## config.mk

```make
export PLATFORM = ihp-sg13g2
export DESIGN_NAME = multicycle_ctrl
export DESIGN_NICKNAME = d
export VERILOG_FILES = /design/src/rtl/mc_ctrl_pkg.sv /design/src/rtl/mc_ctrl_fsm.sv /design/src/rtl/multicycle_ctrl.sv
export SDC_FILE = /design/constraint.sdc
export NUM_CORES = 1
export LEC_CHECK = 0
export BUFFER_PORTS_ARGS = -buffer_cell sg13g2_buf_2
export CAP_MARGIN = 15
export CORE_AREA = 20 20 83 86
export CTS_CLUSTER_DIAMETER = 80
export DETAILED_ROUTE_END_ITERATION = 12
export DIE_AREA = 0 0 103 106
export HOLD_SLACK_MARGIN = 0.1
export PLACE_DENSITY = 0.52
export SYNTH_ARGS = -nofsm -noshare
export SYNTH_HDL_FRONTEND = slang
export SYNTH_SLANG_ARGS = --single-unit
```

## constraint.sdc

```tcl
create_clock -name clk -period 1.05 [get_ports clk]
set_clock_uncertainty 0.05 [all_clocks]
set_input_delay 0.2625 -clock clk [delete_from_list [all_inputs] [get_ports clk]]
set_output_delay 0.2625 -clock clk [all_outputs]
set_load 0.005 [all_outputs]
```

## src/rtl/mc_ctrl_pkg.sv

```systemverilog
// Shared encodings for the multicycle controller: state codes, opcodes, datapath selects
// and the ALU control decode. Optional bne support is enabled by defining MC_CTRL_BNE_EN.
package mc_ctrl_pkg;

   localparam int unsigned STATE_W = 4;

   localparam logic [STATE_W-1:0] S_FETCH    = 4'd0;
   localparam logic [STATE_W-1:0] S_DECODE   = 4'd1;
   localparam logic [STATE_W-1:0] S_MEMADR   = 4'd2;
   localparam logic [STATE_W-1:0] S_MEMREAD  = 4'd3;
   localparam logic [STATE_W-1:0] S_MEMWB    = 4'd4;
   localparam logic [STATE_W-1:0] S_MEMWRITE = 4'd5;
   localparam logic [STATE_W-1:0] S_EXECUTER = 4'd6;
   localparam logic [STATE_W-1:0] S_EXECUTEI = 4'd7;
   localparam logic [STATE_W-1:0] S_ALUWB    = 4'd8;
   localparam logic [STATE_W-1:0] S_BEQ      = 4'd9;
   localparam logic [STATE_W-1:0] S_JAL      = 4'd10;

   localparam logic [6:0] OP_LW     = 7'b0000011;
   localparam logic [6:0] OP_SW     = 7'b0100011;
   localparam logic [6:0] OP_R      = 7'b0110011;
   localparam logic [6:0] OP_I      = 7'b0010011;
   localparam logic [6:0] OP_BRANCH = 7'b1100011;
   localparam logic [6:0] OP_JAL    = 7'b1101111;

   localparam logic [2:0] F3_BEQ = 3'b000;
   localparam logic [2:0] F3_BNE = 3'b001;

   localparam logic [1:0] ALUOP_ADD   = 2'b00;
   localparam logic [1:0] ALUOP_SUB   = 2'b01;
   localparam logic [1:0] ALUOP_FUNCT = 2'b10;

   localparam logic [2:0] ALUC_ADD = 3'b000;
   localparam logic [2:0] ALUC_SUB = 3'b001;
   localparam logic [2:0] ALUC_AND = 3'b010;
   localparam logic [2:0] ALUC_OR  = 3'b011;
   localparam logic [2:0] ALUC_SLT = 3'b101;

   localparam logic [1:0] IMM_I = 2'b00;
   localparam logic [1:0] IMM_S = 2'b01;
   localparam logic [1:0] IMM_B = 2'b10;
   localparam logic [1:0] IMM_J = 2'b11;

   localparam logic [1:0] RES_ALUOUT    = 2'b00;
   localparam logic [1:0] RES_DATA      = 2'b01;
   localparam logic [1:0] RES_ALURESULT = 2'b10;

   localparam logic [1:0] SRCA_PC    = 2'b00;
   localparam logic [1:0] SRCA_OLDPC = 2'b01;
   localparam logic [1:0] SRCA_RS1   = 2'b10;

   localparam logic [1:0] SRCB_RS2  = 2'b00;
   localparam logic [1:0] SRCB_IMM  = 2'b01;
   localparam logic [1:0] SRCB_FOUR = 2'b10;

   // sub only for R-type (op[5]=1) with funct7b5 set; addi with that bit is still add
   function automatic logic [2:0] alu_ctrl(input logic [1:0] aluop, input logic [2:0] funct3,
                                           input logic op5, input logic f7b5);
      logic [2:0] r;
      r = ALUC_ADD;
      case (aluop)
         ALUOP_SUB: r = ALUC_SUB;
         ALUOP_FUNCT: begin
            case (funct3)
               3'b000:  r = (op5 && f7b5) ? ALUC_SUB : ALUC_ADD;
               3'b010:  r = ALUC_SLT;
               3'b110:  r = ALUC_OR;
               3'b111:  r = ALUC_AND;
               default: r = ALUC_ADD;
            endcase
         end
         default: r = ALUC_ADD;
      endcase
      return r;
   endfunction

endpackage

```

## src/rtl/mc_ctrl_fsm.sv

```systemverilog
// State register and next-state logic of the multicycle controller.
// With MC_CTRL_BNE_EN defined, funct3=001 branches are also accepted.
module mc_ctrl_fsm
   import mc_ctrl_pkg::*;
(
   input  logic               clk,
   input  logic               i_reset,
   input  logic [6:0]         i_op,
   input  logic [2:0]         i_funct3,
   output logic [STATE_W-1:0] o_state
);

   logic [STATE_W-1:0] r_state;
   logic [STATE_W-1:0] w_next;
   logic               w_br_ok;

`ifdef MC_CTRL_BNE_EN
   assign w_br_ok = (i_funct3 == F3_BEQ) || (i_funct3 == F3_BNE);
`else
   assign w_br_ok = (i_funct3 == F3_BEQ);
`endif

   always_ff @(posedge clk) begin
      if (i_reset) r_state <= S_FETCH;
      else         r_state <= w_next;
   end

   // Any unlisted encoding falls to the default and recovers through FETCH
   always_comb begin
      w_next = S_FETCH;
      case (r_state)
         S_FETCH: w_next = S_DECODE;
         S_DECODE: begin
            case (i_op)
               OP_LW, OP_SW: w_next = S_MEMADR;
               OP_R:         w_next = S_EXECUTER;
               OP_I:         w_next = S_EXECUTEI;
               OP_BRANCH:    w_next = w_br_ok ? S_BEQ : S_FETCH;
               OP_JAL:       w_next = S_JAL;
               default:      w_next = S_FETCH;
            endcase
         end
         S_MEMADR:   w_next = (i_op == OP_LW) ? S_MEMREAD : S_MEMWRITE;
         S_MEMREAD:  w_next = S_MEMWB;
         S_EXECUTER: w_next = S_ALUWB;
         S_EXECUTEI: w_next = S_ALUWB;
         S_JAL:      w_next = S_ALUWB;
         default:    w_next = S_FETCH;
      endcase
   end

   assign o_state = r_state;

endmodule

```

## src/rtl/multicycle_ctrl.sv

```systemverilog
// Multicycle RV32I-subset main controller: Moore output decode, ImmSrc and ALUControl.
// Define MC_CTRL_BNE_EN to add bne (PCWrite = ~zero for funct3=001).
module multicycle_ctrl
   import mc_ctrl_pkg::*;
(
   input  logic       clk,
   input  logic       reset,
   input  logic [6:0] op,
   input  logic [2:0] funct3,
   input  logic       funct7b5,
   input  logic       zero,
   output logic       PCWrite,
   output logic       AdrSrc,
   output logic       MemWrite,
   output logic       IRWrite,
   output logic [1:0] ResultSrc,
   output logic [1:0] ALUSrcA,
   output logic [1:0] ALUSrcB,
   output logic       RegWrite,
   output logic [1:0] ImmSrc,
   output logic [2:0] ALUControl,
   output logic       instrDone
);

   logic [STATE_W-1:0] w_state;
   logic [1:0]         w_aluop;
   logic               w_br_take;

   mc_ctrl_fsm u_fsm (
      .clk      (clk),
      .i_reset  (reset),
      .i_op     (op),
      .i_funct3 (funct3),
      .o_state  (w_state)
   );

`ifdef MC_CTRL_BNE_EN
   assign w_br_take = (funct3 == F3_BNE) ? ~zero : zero;
`else
   assign w_br_take = zero;
`endif

   // Per-state datapath controls; write enables are squashed while reset is high
   always_comb begin
      PCWrite   = 1'b0;
      AdrSrc    = 1'b0;
      MemWrite  = 1'b0;
      IRWrite   = 1'b0;
      ResultSrc = RES_ALUOUT;
      ALUSrcA   = SRCA_PC;
      ALUSrcB   = SRCB_RS2;
      RegWrite  = 1'b0;
      instrDone = 1'b0;
      w_aluop   = ALUOP_ADD;
      case (w_state)
         S_FETCH: begin
            IRWrite   = 1'b1;
            ALUSrcB   = SRCB_FOUR;
            ResultSrc = RES_ALURESULT;
            PCWrite   = 1'b1;
         end
         S_DECODE: begin
            ALUSrcA = SRCA_OLDPC;
            ALUSrcB = SRCB_IMM;
         end
         S_MEMADR: begin
            ALUSrcA = SRCA_RS1;
            ALUSrcB = SRCB_IMM;
         end
         S_MEMREAD: AdrSrc = 1'b1;
         S_MEMWB: begin
            ResultSrc = RES_DATA;
            RegWrite  = 1'b1;
            instrDone = 1'b1;
         end
         S_MEMWRITE: begin
            AdrSrc    = 1'b1;
            MemWrite  = 1'b1;
            instrDone = 1'b1;
         end
         S_EXECUTER: begin
            ALUSrcA = SRCA_RS1;
            w_aluop = ALUOP_FUNCT;
         end
         S_EXECUTEI: begin
            ALUSrcA = SRCA_RS1;
            ALUSrcB = SRCB_IMM;
            w_aluop = ALUOP_FUNCT;
         end
         S_ALUWB: begin
            RegWrite  = 1'b1;
            instrDone = 1'b1;
         end
         S_BEQ: begin
            ALUSrcA   = SRCA_RS1;
            w_aluop   = ALUOP_SUB;
            PCWrite   = w_br_take;
            instrDone = 1'b1;
         end
         S_JAL: begin
            ALUSrcA = SRCA_OLDPC;
            ALUSrcB = SRCB_FOUR;
            PCWrite = 1'b1;
         end
         default: ;
      endcase
      if (reset) begin
         PCWrite   = 1'b0;
         IRWrite   = 1'b0;
         MemWrite  = 1'b0;
         RegWrite  = 1'b0;
         instrDone = 1'b0;
      end
   end

   always_comb begin
      case (op)
         OP_SW:     ImmSrc = IMM_S;
         OP_BRANCH: ImmSrc = IMM_B;
         OP_JAL:    ImmSrc = IMM_J;
         default:   ImmSrc = IMM_I;
      endcase
   end

   assign ALUControl = alu_ctrl(w_aluop, funct3, op[5], funct7b5);

endmodule
```

==> results.cfg, run 1 <==
[run_status]
status = complete, but fails checks
violations = negative setup slack

[logic_synthesis]
syn-cell-area_um2 = 976
ys.flop_type = dfrbpq_1
ys_seq_elements = 4
synth_area_per_cell_um2 = 12.2
synthMuxAreaShare_pct = 0
synth_comb_area_leader = simple AND/OR/NAND/NOR gates
synth_cells = 80
yosys.area_share.simple_pct = 47.6
ys_warn_count = 1
synth_cell_types = 26
synth-seq-area-share_pct = 20.1
synth_xor_xnor_area_share_pct = 7.43
synth_compound_area_share_pct = 14.5

[final_layout]
seq_area_um2 = 203
fillers = 259
multi_input_area_um2 = 775
drive_above_1_share_pct = 47.0
stdcell_count = 151
n_antenna_cell = 0
fin_nets = 167
final_area_mm2 = 0.00175
syn_to_final_growth_pct = 78.8
largest_reg_flops = 4

[critical_path]
rr_worst_depth = 7
worstPathBufferInverterCount = 4
r2r_start = u_fsm.o_state[2]
r2r_end = u_fsm.o_state[3]
reg2reg_slack_ps = 60
crit_chain = buf_2 > buf_8 > buf_8 > nor3_2 > and2_1 > buf_2
crit_path_end = RegWrite
crit_start = u_fsm.o_state[1]
slowest_stage = dfrbpq_2
crit_type = reg -> out
critical_path_depth = 6
crit_path_start_kind = flop
critPathArrivalTime_ps = 840
worst_setup_path_end_kind = primary output
critPathMaxFanout = 6
worstPathRequired_ps = 740
cp_top_family = buffers and inverters
cpPeakStageDelay_ps = 200

[timing]
timing.final.crit_share_pct = 110
worst_hold_slack_ps = 300
rsz0062_at_grt = true
hold_violations = 0
drv_slew = 0
period_needed_ps = 1150
fmaxAchievable_mhz = 869
maxSlewHeadroom_pct = 94.2
tightest_slew_ps = 146
setup_ws_ps = -101
drv_fanout = 0
finalSetupViolations = 17

[clock_network]
root_buffer = buf_2
clkTransAtPathRegs_ps = 30
worst_skew_pair.late_latency_ps = 140
postCtsHoldBufs = 0
cts_buffers = 3
cts_num_sinks = 4
cts_buffer_depth = 2
ctsHtreeMaxLevel = 1
cts_tree = done

[global_route]
grt_pass1_vias = 822
grt_max_degree = 9
grt_first_pass_wirelength_um = 5000
antenna_found_initial = 0
grt_usage_pct = 4.16
grt-ovfl-total = 0

[route]
postRouteAntennaNets = 0
dr.pass1.iters = 4
wl_metal2_um = 1910
wl_metal4_um = 67
routed_via_density = 5.34
drcViolationCount = 0
vias = 807
detail_route.wl_per_cell_um = 22.6
routed_wirelength_um = 3410
dr.first_iter.drc_count = 31
wl_metal3_um = 1430

[die]
core_mm2 = 0.00377
die_y_um = 106
n_tap_cell = 0
initial_core_util_pct = 25.9
die_w_um = 103
num_io_pins = 31
rows = 16
die_area_mm2 = 0.0109

[worst_hold_path]
min_path_type = in -> reg

[placed_design]
dp.cells = 136
dp_slack_ps = -112
dpl-instance-area_mm2 = 0.00143
hpwl_um = 2490
port_buffers = 30
gp_congestion = 0.541

[flow_run]
cap_violations = 0

[power]
p_leak_nw = 135
total_power_w = 0.000442
ir_drop_uv = 2460
power_density_mw_per_mm2 = 253
tightest hold or removal path: stages:
cell and delay, ps:
buf_2 70, nand3_1 60, a221oi_1 70
metrics by stage:
step / util [%] / setup TNS (ps)
after floorplan: - / 0
after global placement: 37.8 / -294
after detailed placement: 37.8 / -395
after CTS: 43.2 / -773
after global routing: 46.3 / -1830
final: 46.3 / -933
cell families (layout without fill, tap and decap cells):
logic type | after synthesis | in the layout
and+or+nand+nor | 49 | 49
AOI/OAI and AO/OA | 14 | 14
buffers and inverters | 7 | 75
xor gates and xnor gates | 5 | 5
DFF | 4 | 4
other | 1 | 4
routing by layer:
layer   part of all wire [%]  global-route usage, %  vias up
Metal3                    42                   6.48       21
Metal5                     0                      0        -
Metal2                    56                   10.8      366
Metal1                     -                      -      420
Metal4                   2.0                      0        0
final cells by class:
| cell class | count | area share [%] |
|---|---|---|
| timing repair buffer | 70 | 40.1 |
| sequential | 4 | 11.6 |
| tie | 4 | 1.66 |
| multi-input combinational | 68 | 44.4 |
| inverter | 2 | 0.624 |
| clock buffer | 3 | 1.56 |
placed cells by master, fill, tap and decap left out, drive strengths merged:
master	n
a21o	1
tiehi	4
buf	73
nand2	4
dfrbpq	4
inv	2
a221oi	2
xnor2	5
nor2	12
and4	1
o21ai	4
nand3b	3
nor2b	7
nor4	5
and3	1
and2	6
or3	1
nor3	5
a21oi	7
nand2b	1
nand3	3
timing repair:
item	CTS	global route
resized for setup	24	13
setup buffers	7	8
endpoints found under the setup margin	17	19
pin swaps	9	12
cell usage after synthesis, drive strengths merged (2+ instances only):
library cell | count | area, um^2
a21oi | 7 | 63.5
a221oi | 2 | 29.0
and2 | 6 | 54.4
buf | 5 | 83.5
dfrbpq | 4 | 196
inv | 2 | 10.9
nand2 | 4 | 29.0
nand3 | 3 | 27.2
nand3b | 3 | 38.1
nor2 | 12 | 87.1
nor2b | 7 | 70.8
nor3 | 5 | 52.6
nor4 | 5 | 54.4
o21ai | 4 | 36.3
xnor2 | 5 | 72.6
worst min-delay path by stage:
stage | from | end | slack (ps) | depth (start not counted)
final | op[1] | u_fsm.o_state[1] | 300 | 3
after global routing | op[1] | u_fsm.o_state[1] | 310 | 3
after global placement | u_fsm.o_state[1] | u_fsm.o_state[3] | 410 | 3
after CTS | op[1] | u_fsm.o_state[1] | 300 | 3
after floorplan | u_fsm.o_state[0] | u_fsm.o_state[1] | 310 | 3
after detailed placement | u_fsm.o_state[1] | u_fsm.o_state[2] | 420 | 3
power by group:
group / switching, W / internal (W)
Combinational: 0.0000600 / 0.0000688
Clock: 0.0000432 / 0.0000558
Sequential: 0.00000308 / 0.000211
Total: 0.000106 / 0.000335
Power figures use the tool's default switching activity.
==> run 2, diff against run 1 <==
--- a/config.mk
+++ b/config.mk
@@ -7,12 +7,14 @@
 export LEC_CHECK = 0
 export BUFFER_PORTS_ARGS = -buffer_cell sg13g2_buf_2
 export CAP_MARGIN = 15
+export CELL_PAD_IN_SITES_DETAIL_PLACEMENT = 0
+export CELL_PAD_IN_SITES_GLOBAL_PLACEMENT = 1
 export CORE_AREA = 20 20 83 86
 export CTS_CLUSTER_DIAMETER = 80
 export DETAILED_ROUTE_END_ITERATION = 12
 export DIE_AREA = 0 0 103 106
 export HOLD_SLACK_MARGIN = 0.1
-export PLACE_DENSITY = 0.52
+export PLACE_DENSITY = 0.67
 export SYNTH_ARGS = -nofsm -noshare
 export SYNTH_HDL_FRONTEND = slang
 export SYNTH_SLANG_ARGS = --single-unit
==> results.cfg, run 2 (same netlist as run 1, synthesis figures left out) <==
[critical_path]
worstPathBufferInverterCount = 3
worst_setup_path_end_kind = primary output
cpPeakStageDelay_ps = 210
reg2reg_slack_ps = 50
crit_start = u_fsm.o_state[1]
critPathArrivalTime_ps = 830
slowest_stage = dfrbpq_2
crit_chain = buf_1 > buf_8 > nand3_1 > nor3_1 > buf_2
crit_type = reg -> out
critPathMaxFanout = 6
worstPathRequired_ps = 740
r2r_start = u_fsm.o_state[3]
cp_top_family = buffers and inverters
r2r_end = u_fsm.o_state[3]
crit_path_start_kind = flop
rr_worst_depth = 6

[route]
drcViolationCount = 0
dr.first_iter.drc_count = 44
routed_wirelength_um = 3250
wl_metal2_um = 1730
wl_metal3_um = 1440
wl_metal4_um = 78
dr.pass1.iters = 4
top_layer = Metal4
postRouteAntennaNets = 0
detail_route.wl_per_cell_um = 21.7
vias = 773
routed_via_density = 5.15

[clock_network]
cts_num_sinks = 4
clkTransAtPathRegs_ps = 30
cts_buffers = 3
postCtsHoldBufs = 0
ctsHtreeMaxLevel = 1
worst_skew_pair.late_latency_ps = 140
root_buffer = buf_2
cts_buffer_depth = 2
cts_tree = done

[die]
die_w_um = 103
rows = 16
num_io_pins = 31
initial_core_util_pct = 25.9
core_mm2 = 0.00377
die_y_um = 106
n_tap_cell = 0
die_area_mm2 = 0.0109

[timing]
rsz0062_at_grt = true
drv_slew = 0
maxSlewHeadroom_pct = 94.8
timing.final.crit_share_pct = 109
period_needed_ps = 1140
setup_ws_ps = -94.6
worst_hold_slack_ps = 312
finalSetupViolations = 16
fin_setup_tns_ps = -849
fmaxAchievable_mhz = 874
hold_violations = 0
drv_fanout = 0
tightest_slew_ps = 130

[power]
power_density_mw_per_mm2 = 250
ir_drop_uv = 621
p_leak_nw = 137

[final_layout]
mostFrequentLayoutCell = buf_2
multi_input_area_um2 = 749
fin_nets = 166
syn_to_final_growth_pct = 78.4
largest_reg_flops = 4
final_cell_mix = 37 x buf_2, 26 x buf_1, 9 x nor2_1
drive_above_1_share_pct = 44.0
n_antenna_cell = 0
seq_area_um2 = 203
fillers = 247

[global_route]
grt_pass1_vias = 865
antenna_found_initial = 0
grt-ovfl-total = 0
grt_max_degree = 8
grt_first_pass_wirelength_um = 5030
grt_usage_pct = 4.09

[placed_design]
gp_congestion = 0.567
port_buffers = 30
hpwl_um = 2560

[run_status]
status = complete, but fails checks
violations = negative setup slack

[worst_hold_path]
min_path_type = in -> reg
holdPathEnd = u_fsm.o_state[1]
worstHoldStart = op[1]
worstHoldPathCells = 3

[flow_run]
cap_violations = 0
## run 2: cell count changes in the layout (fill, tap and decap cells not counted), moves of 2 or more
cell and delta:
nand2_1 +2, a21oi_2 -2, buf_8 +2, nand2_2 -2
buf_2 -2, a21oi_1 +2
## run 2: how the worst max path moves through the flow
stage	to	slack, ps	depth (start not counted)
finish	ALUControl[2]	-90	5
CTS	PCWrite	-90	5
floorplan	ImmSrc[0]	50	4
global placement	ImmSrc[0]	-90	6
global route	ALUSrcA[0]	-150	6
detailed placement	ImmSrc[0]	-100	6
## run 2: cell type report
type                    instances  area share [%]
repair buffers                 69            41.5
inverters                       2           0.625
multi-input cells              68            43.0
clock buffers                   3            1.56
tie cells                       4            1.67
flip-flops and latches          4            11.7
## run 2: per-stage QoR
stage / instance area, um^2 / cells / worst slack [ps] / total power (W) / util [%]
global route: 1740 / 150 / -151 / 0.000458 / 46.2
finish: 1740 / 150 / -94.6 / 0.000436 / 46.2
floorplan: 998 / 83 / 53.3 / 0.000257 / -
detailed placement: 1400 / 136 / -104 / 0.000318 / 37.0
CTS: 1580 / 147 / -90.1 / 0.000428 / 41.9
global placement: 1400 / 136 / -88.3 / 0.000317 / 37.0
## run 2: report_power, final
part           switching, W  total [W]  internal [W]
clock network     0.0000375  0.0000933     0.0000557
registers        0.00000353   0.000215      0.000211
logic             0.0000575   0.000128     0.0000707
## run 2: metal layers
layer   global-route usage, %  vias to the layer above
Metal3                   6.71                       12
Metal2                   9.79                      346
Metal1                      -                      415
Metal4                  0.368                        0
Metal5                      0                        -
## run 2: what timing repair did
action | CTS | global route
pin swaps | 7 | 3
setup endpoints to repair | 17 | 18
endpoints found under the hold margin | 0 | 0
gates cloned | 0 | 0
gates resized for setup | 19 | 19
setup buffers | 8 | 5
## run 2: worst reg2reg max path: stages, from the launching register on
cell and delay (ps):
dfrbpq_2 240, buf_8 100, or3_1 140, buf_2 100, nor2_1 60, nand2_1 70, o21ai_1 110
==> run 3, diff against run 2 <==
--- a/config.mk
+++ b/config.mk
@@ -15,6 +15,7 @@
 export DIE_AREA = 0 0 103 106
 export HOLD_SLACK_MARGIN = 0.1
 export PLACE_DENSITY = 0.67
+export REMOVE_ABC_BUFFERS = 1
 export SYNTH_ARGS = -nofsm -noshare
 export SYNTH_HDL_FRONTEND = slang
 export SYNTH_SLANG_ARGS = --single-unit
==> results.cfg, run 3 (same netlist as run 1, synthesis figures left out) <==
[final_layout]
syn_to_final_growth_pct = 68.6
mostFrequentLayoutCell = buf_2
drive_above_1_share_pct = 45.2
largest_reg_flops = 4
fin_nets = 162
final_cell_mix = 42 x buf_2, 22 x buf_1, 9 x nor2_1
fillers = 253
n_antenna_cell = 0
stdcell_count = 146

[global_route]
use_metal3_pct = 6.81
antenna_found_initial = 0
grt_pass1_vias = 780
grt_first_pass_wirelength_um = 4820
top_usage_layer = Metal2
use_metal4_pct = 0
grt-ovfl-total = 0
grt_max_degree = 7
metal2_usage_pct = 9.52
grt_usage_pct = 3.99

[clock_network]
ctsHtreeMaxLevel = 1
clkTransAtPathRegs_ps = 30
root_buffer = buf_2
cts_tree = done
cts_num_sinks = 4
worst_skew_pair.late_latency_ps = 130
cts_buffers = 3
cts_buffer_depth = 2

[power]
ir_drop_uv = 824
power_density_mw_per_mm2 = 260
p_leak_nw = 141

[critical_path]
critPathMaxFanout = 3
worstPathRequired_ps = 740
crit_path_start_kind = flop
crit_type = reg -> out
reg2reg_slack_ps = 110
critPathArrivalTime_ps = 820
worst_setup_path_end_kind = primary output

[die]
rows = 16
die_area_mm2 = 0.0109
initial_core_util_pct = 25.9
core_mm2 = 0.00377
die_w_um = 103
die_y_um = 106
n_tap_cell = 0
num_io_pins = 31

[run_status]
violations = negative setup slack
status = complete, but fails checks

[timing]
period_needed_ps = 1130
timing.final.crit_share_pct = 108
maxSlewHeadroom_pct = 94.9
drv_slew = 0
rsz0062_at_grt = true
tightest_slew_ps = 129
finalSetupViolations = 16
hold_violations = 0
fmaxAchievable_mhz = 885
drv_fanout = 0
setup_ws_ps = -79.5

[route]
dr.pass1.iters = 4
drcViolationCount = 0
dr.first_iter.drc_count = 39
vias = 746
detail_route.wl_per_cell_um = 20.8
routed_via_density = 5.11
postRouteAntennaNets = 0
routed_wirelength_um = 3040

[placed_design]
port_buffers = 30
dp_slack_ps = -92.9
gp_congestion = 0.565
dp.cells = 139
hpwl_um = 2590

[flow_run]
cap_violations = 0

[worst_hold_path]
min_path_type = in -> reg
[run 3: through the flow]
| stage | cell area, um^2 | power [W] | TNS [ps] | hold WS, ps | util, % |
|---|---|---|---|---|---|
| after detailed placement | 1410 | 0.000319 | -377 | 414 | 37.5 |
| after global placement | 1410 | 0.000318 | -287 | 408 | 37.5 |
| final | 1650 | 0.000427 | -569 | 311 | 43.6 |
| after floorplan | 914 | 0.000255 | 0 | 332 | - |
| after global routing | 1650 | 0.000453 | -1610 | 327 | 43.6 |
| after CTS | 1590 | 0.000430 | -680 | 316 | 42.2 |
[run 3: routing by layer]
layer / wire length (um) / part of all wire (%)
Metal5: 0 / 0
Metal4: 21 / 0.69
Metal3: 1400 / 46
Metal2: 1620 / 53
[run 3: cell type report]
cell class	count	area [um^2]	share of cell area, %
Tie cell	4	29.0	1.76
Timing Repair Buffer	65	630	38.3
Multi-Input combinational cell	68	746	45.3
Clock buffer	3	27.2	1.65
Sequential cell	4	203	12.3
Inverter	2	10.9	0.662
[run 3: worst paths after layout]
check | end | depth (start not counted) | from
max | ALUControl[2] | 4 | u_fsm.o_state[2]
min | u_fsm.o_state[1] | 3 | op[1]
max reg2reg | u_fsm.o_state[3] | 6 | u_fsm.o_state[2]
min reg2reg | u_fsm.o_state[0] | 2 | u_fsm.o_state[1]
[run 3: critical path, cell delays in order, from the launching register on]
cell,delay (ps)
dfrbpq_2,220
nor2b_2,140
nand3_1,110
nor3_1,110
buf_2,110
[run 3: where the power goes]
group	internal, W	switching (W)	total [W]
clock network	0.0000556	0.0000360	0.0000917
registers	0.000211	0.00000209	0.000213
logic	0.0000674	0.0000549	0.000122
total	0.000334	0.0000930	0.000427
[run 3: timing repair]
action                                  4_1_cts  5_1_grt
pin swaps                                     4        5
hold buffers                                  0        0
endpoints found under the setup margin       17       17
gates resized for setup                      28        6
gates cloned                                  0        0
setup buffers                                 3        2
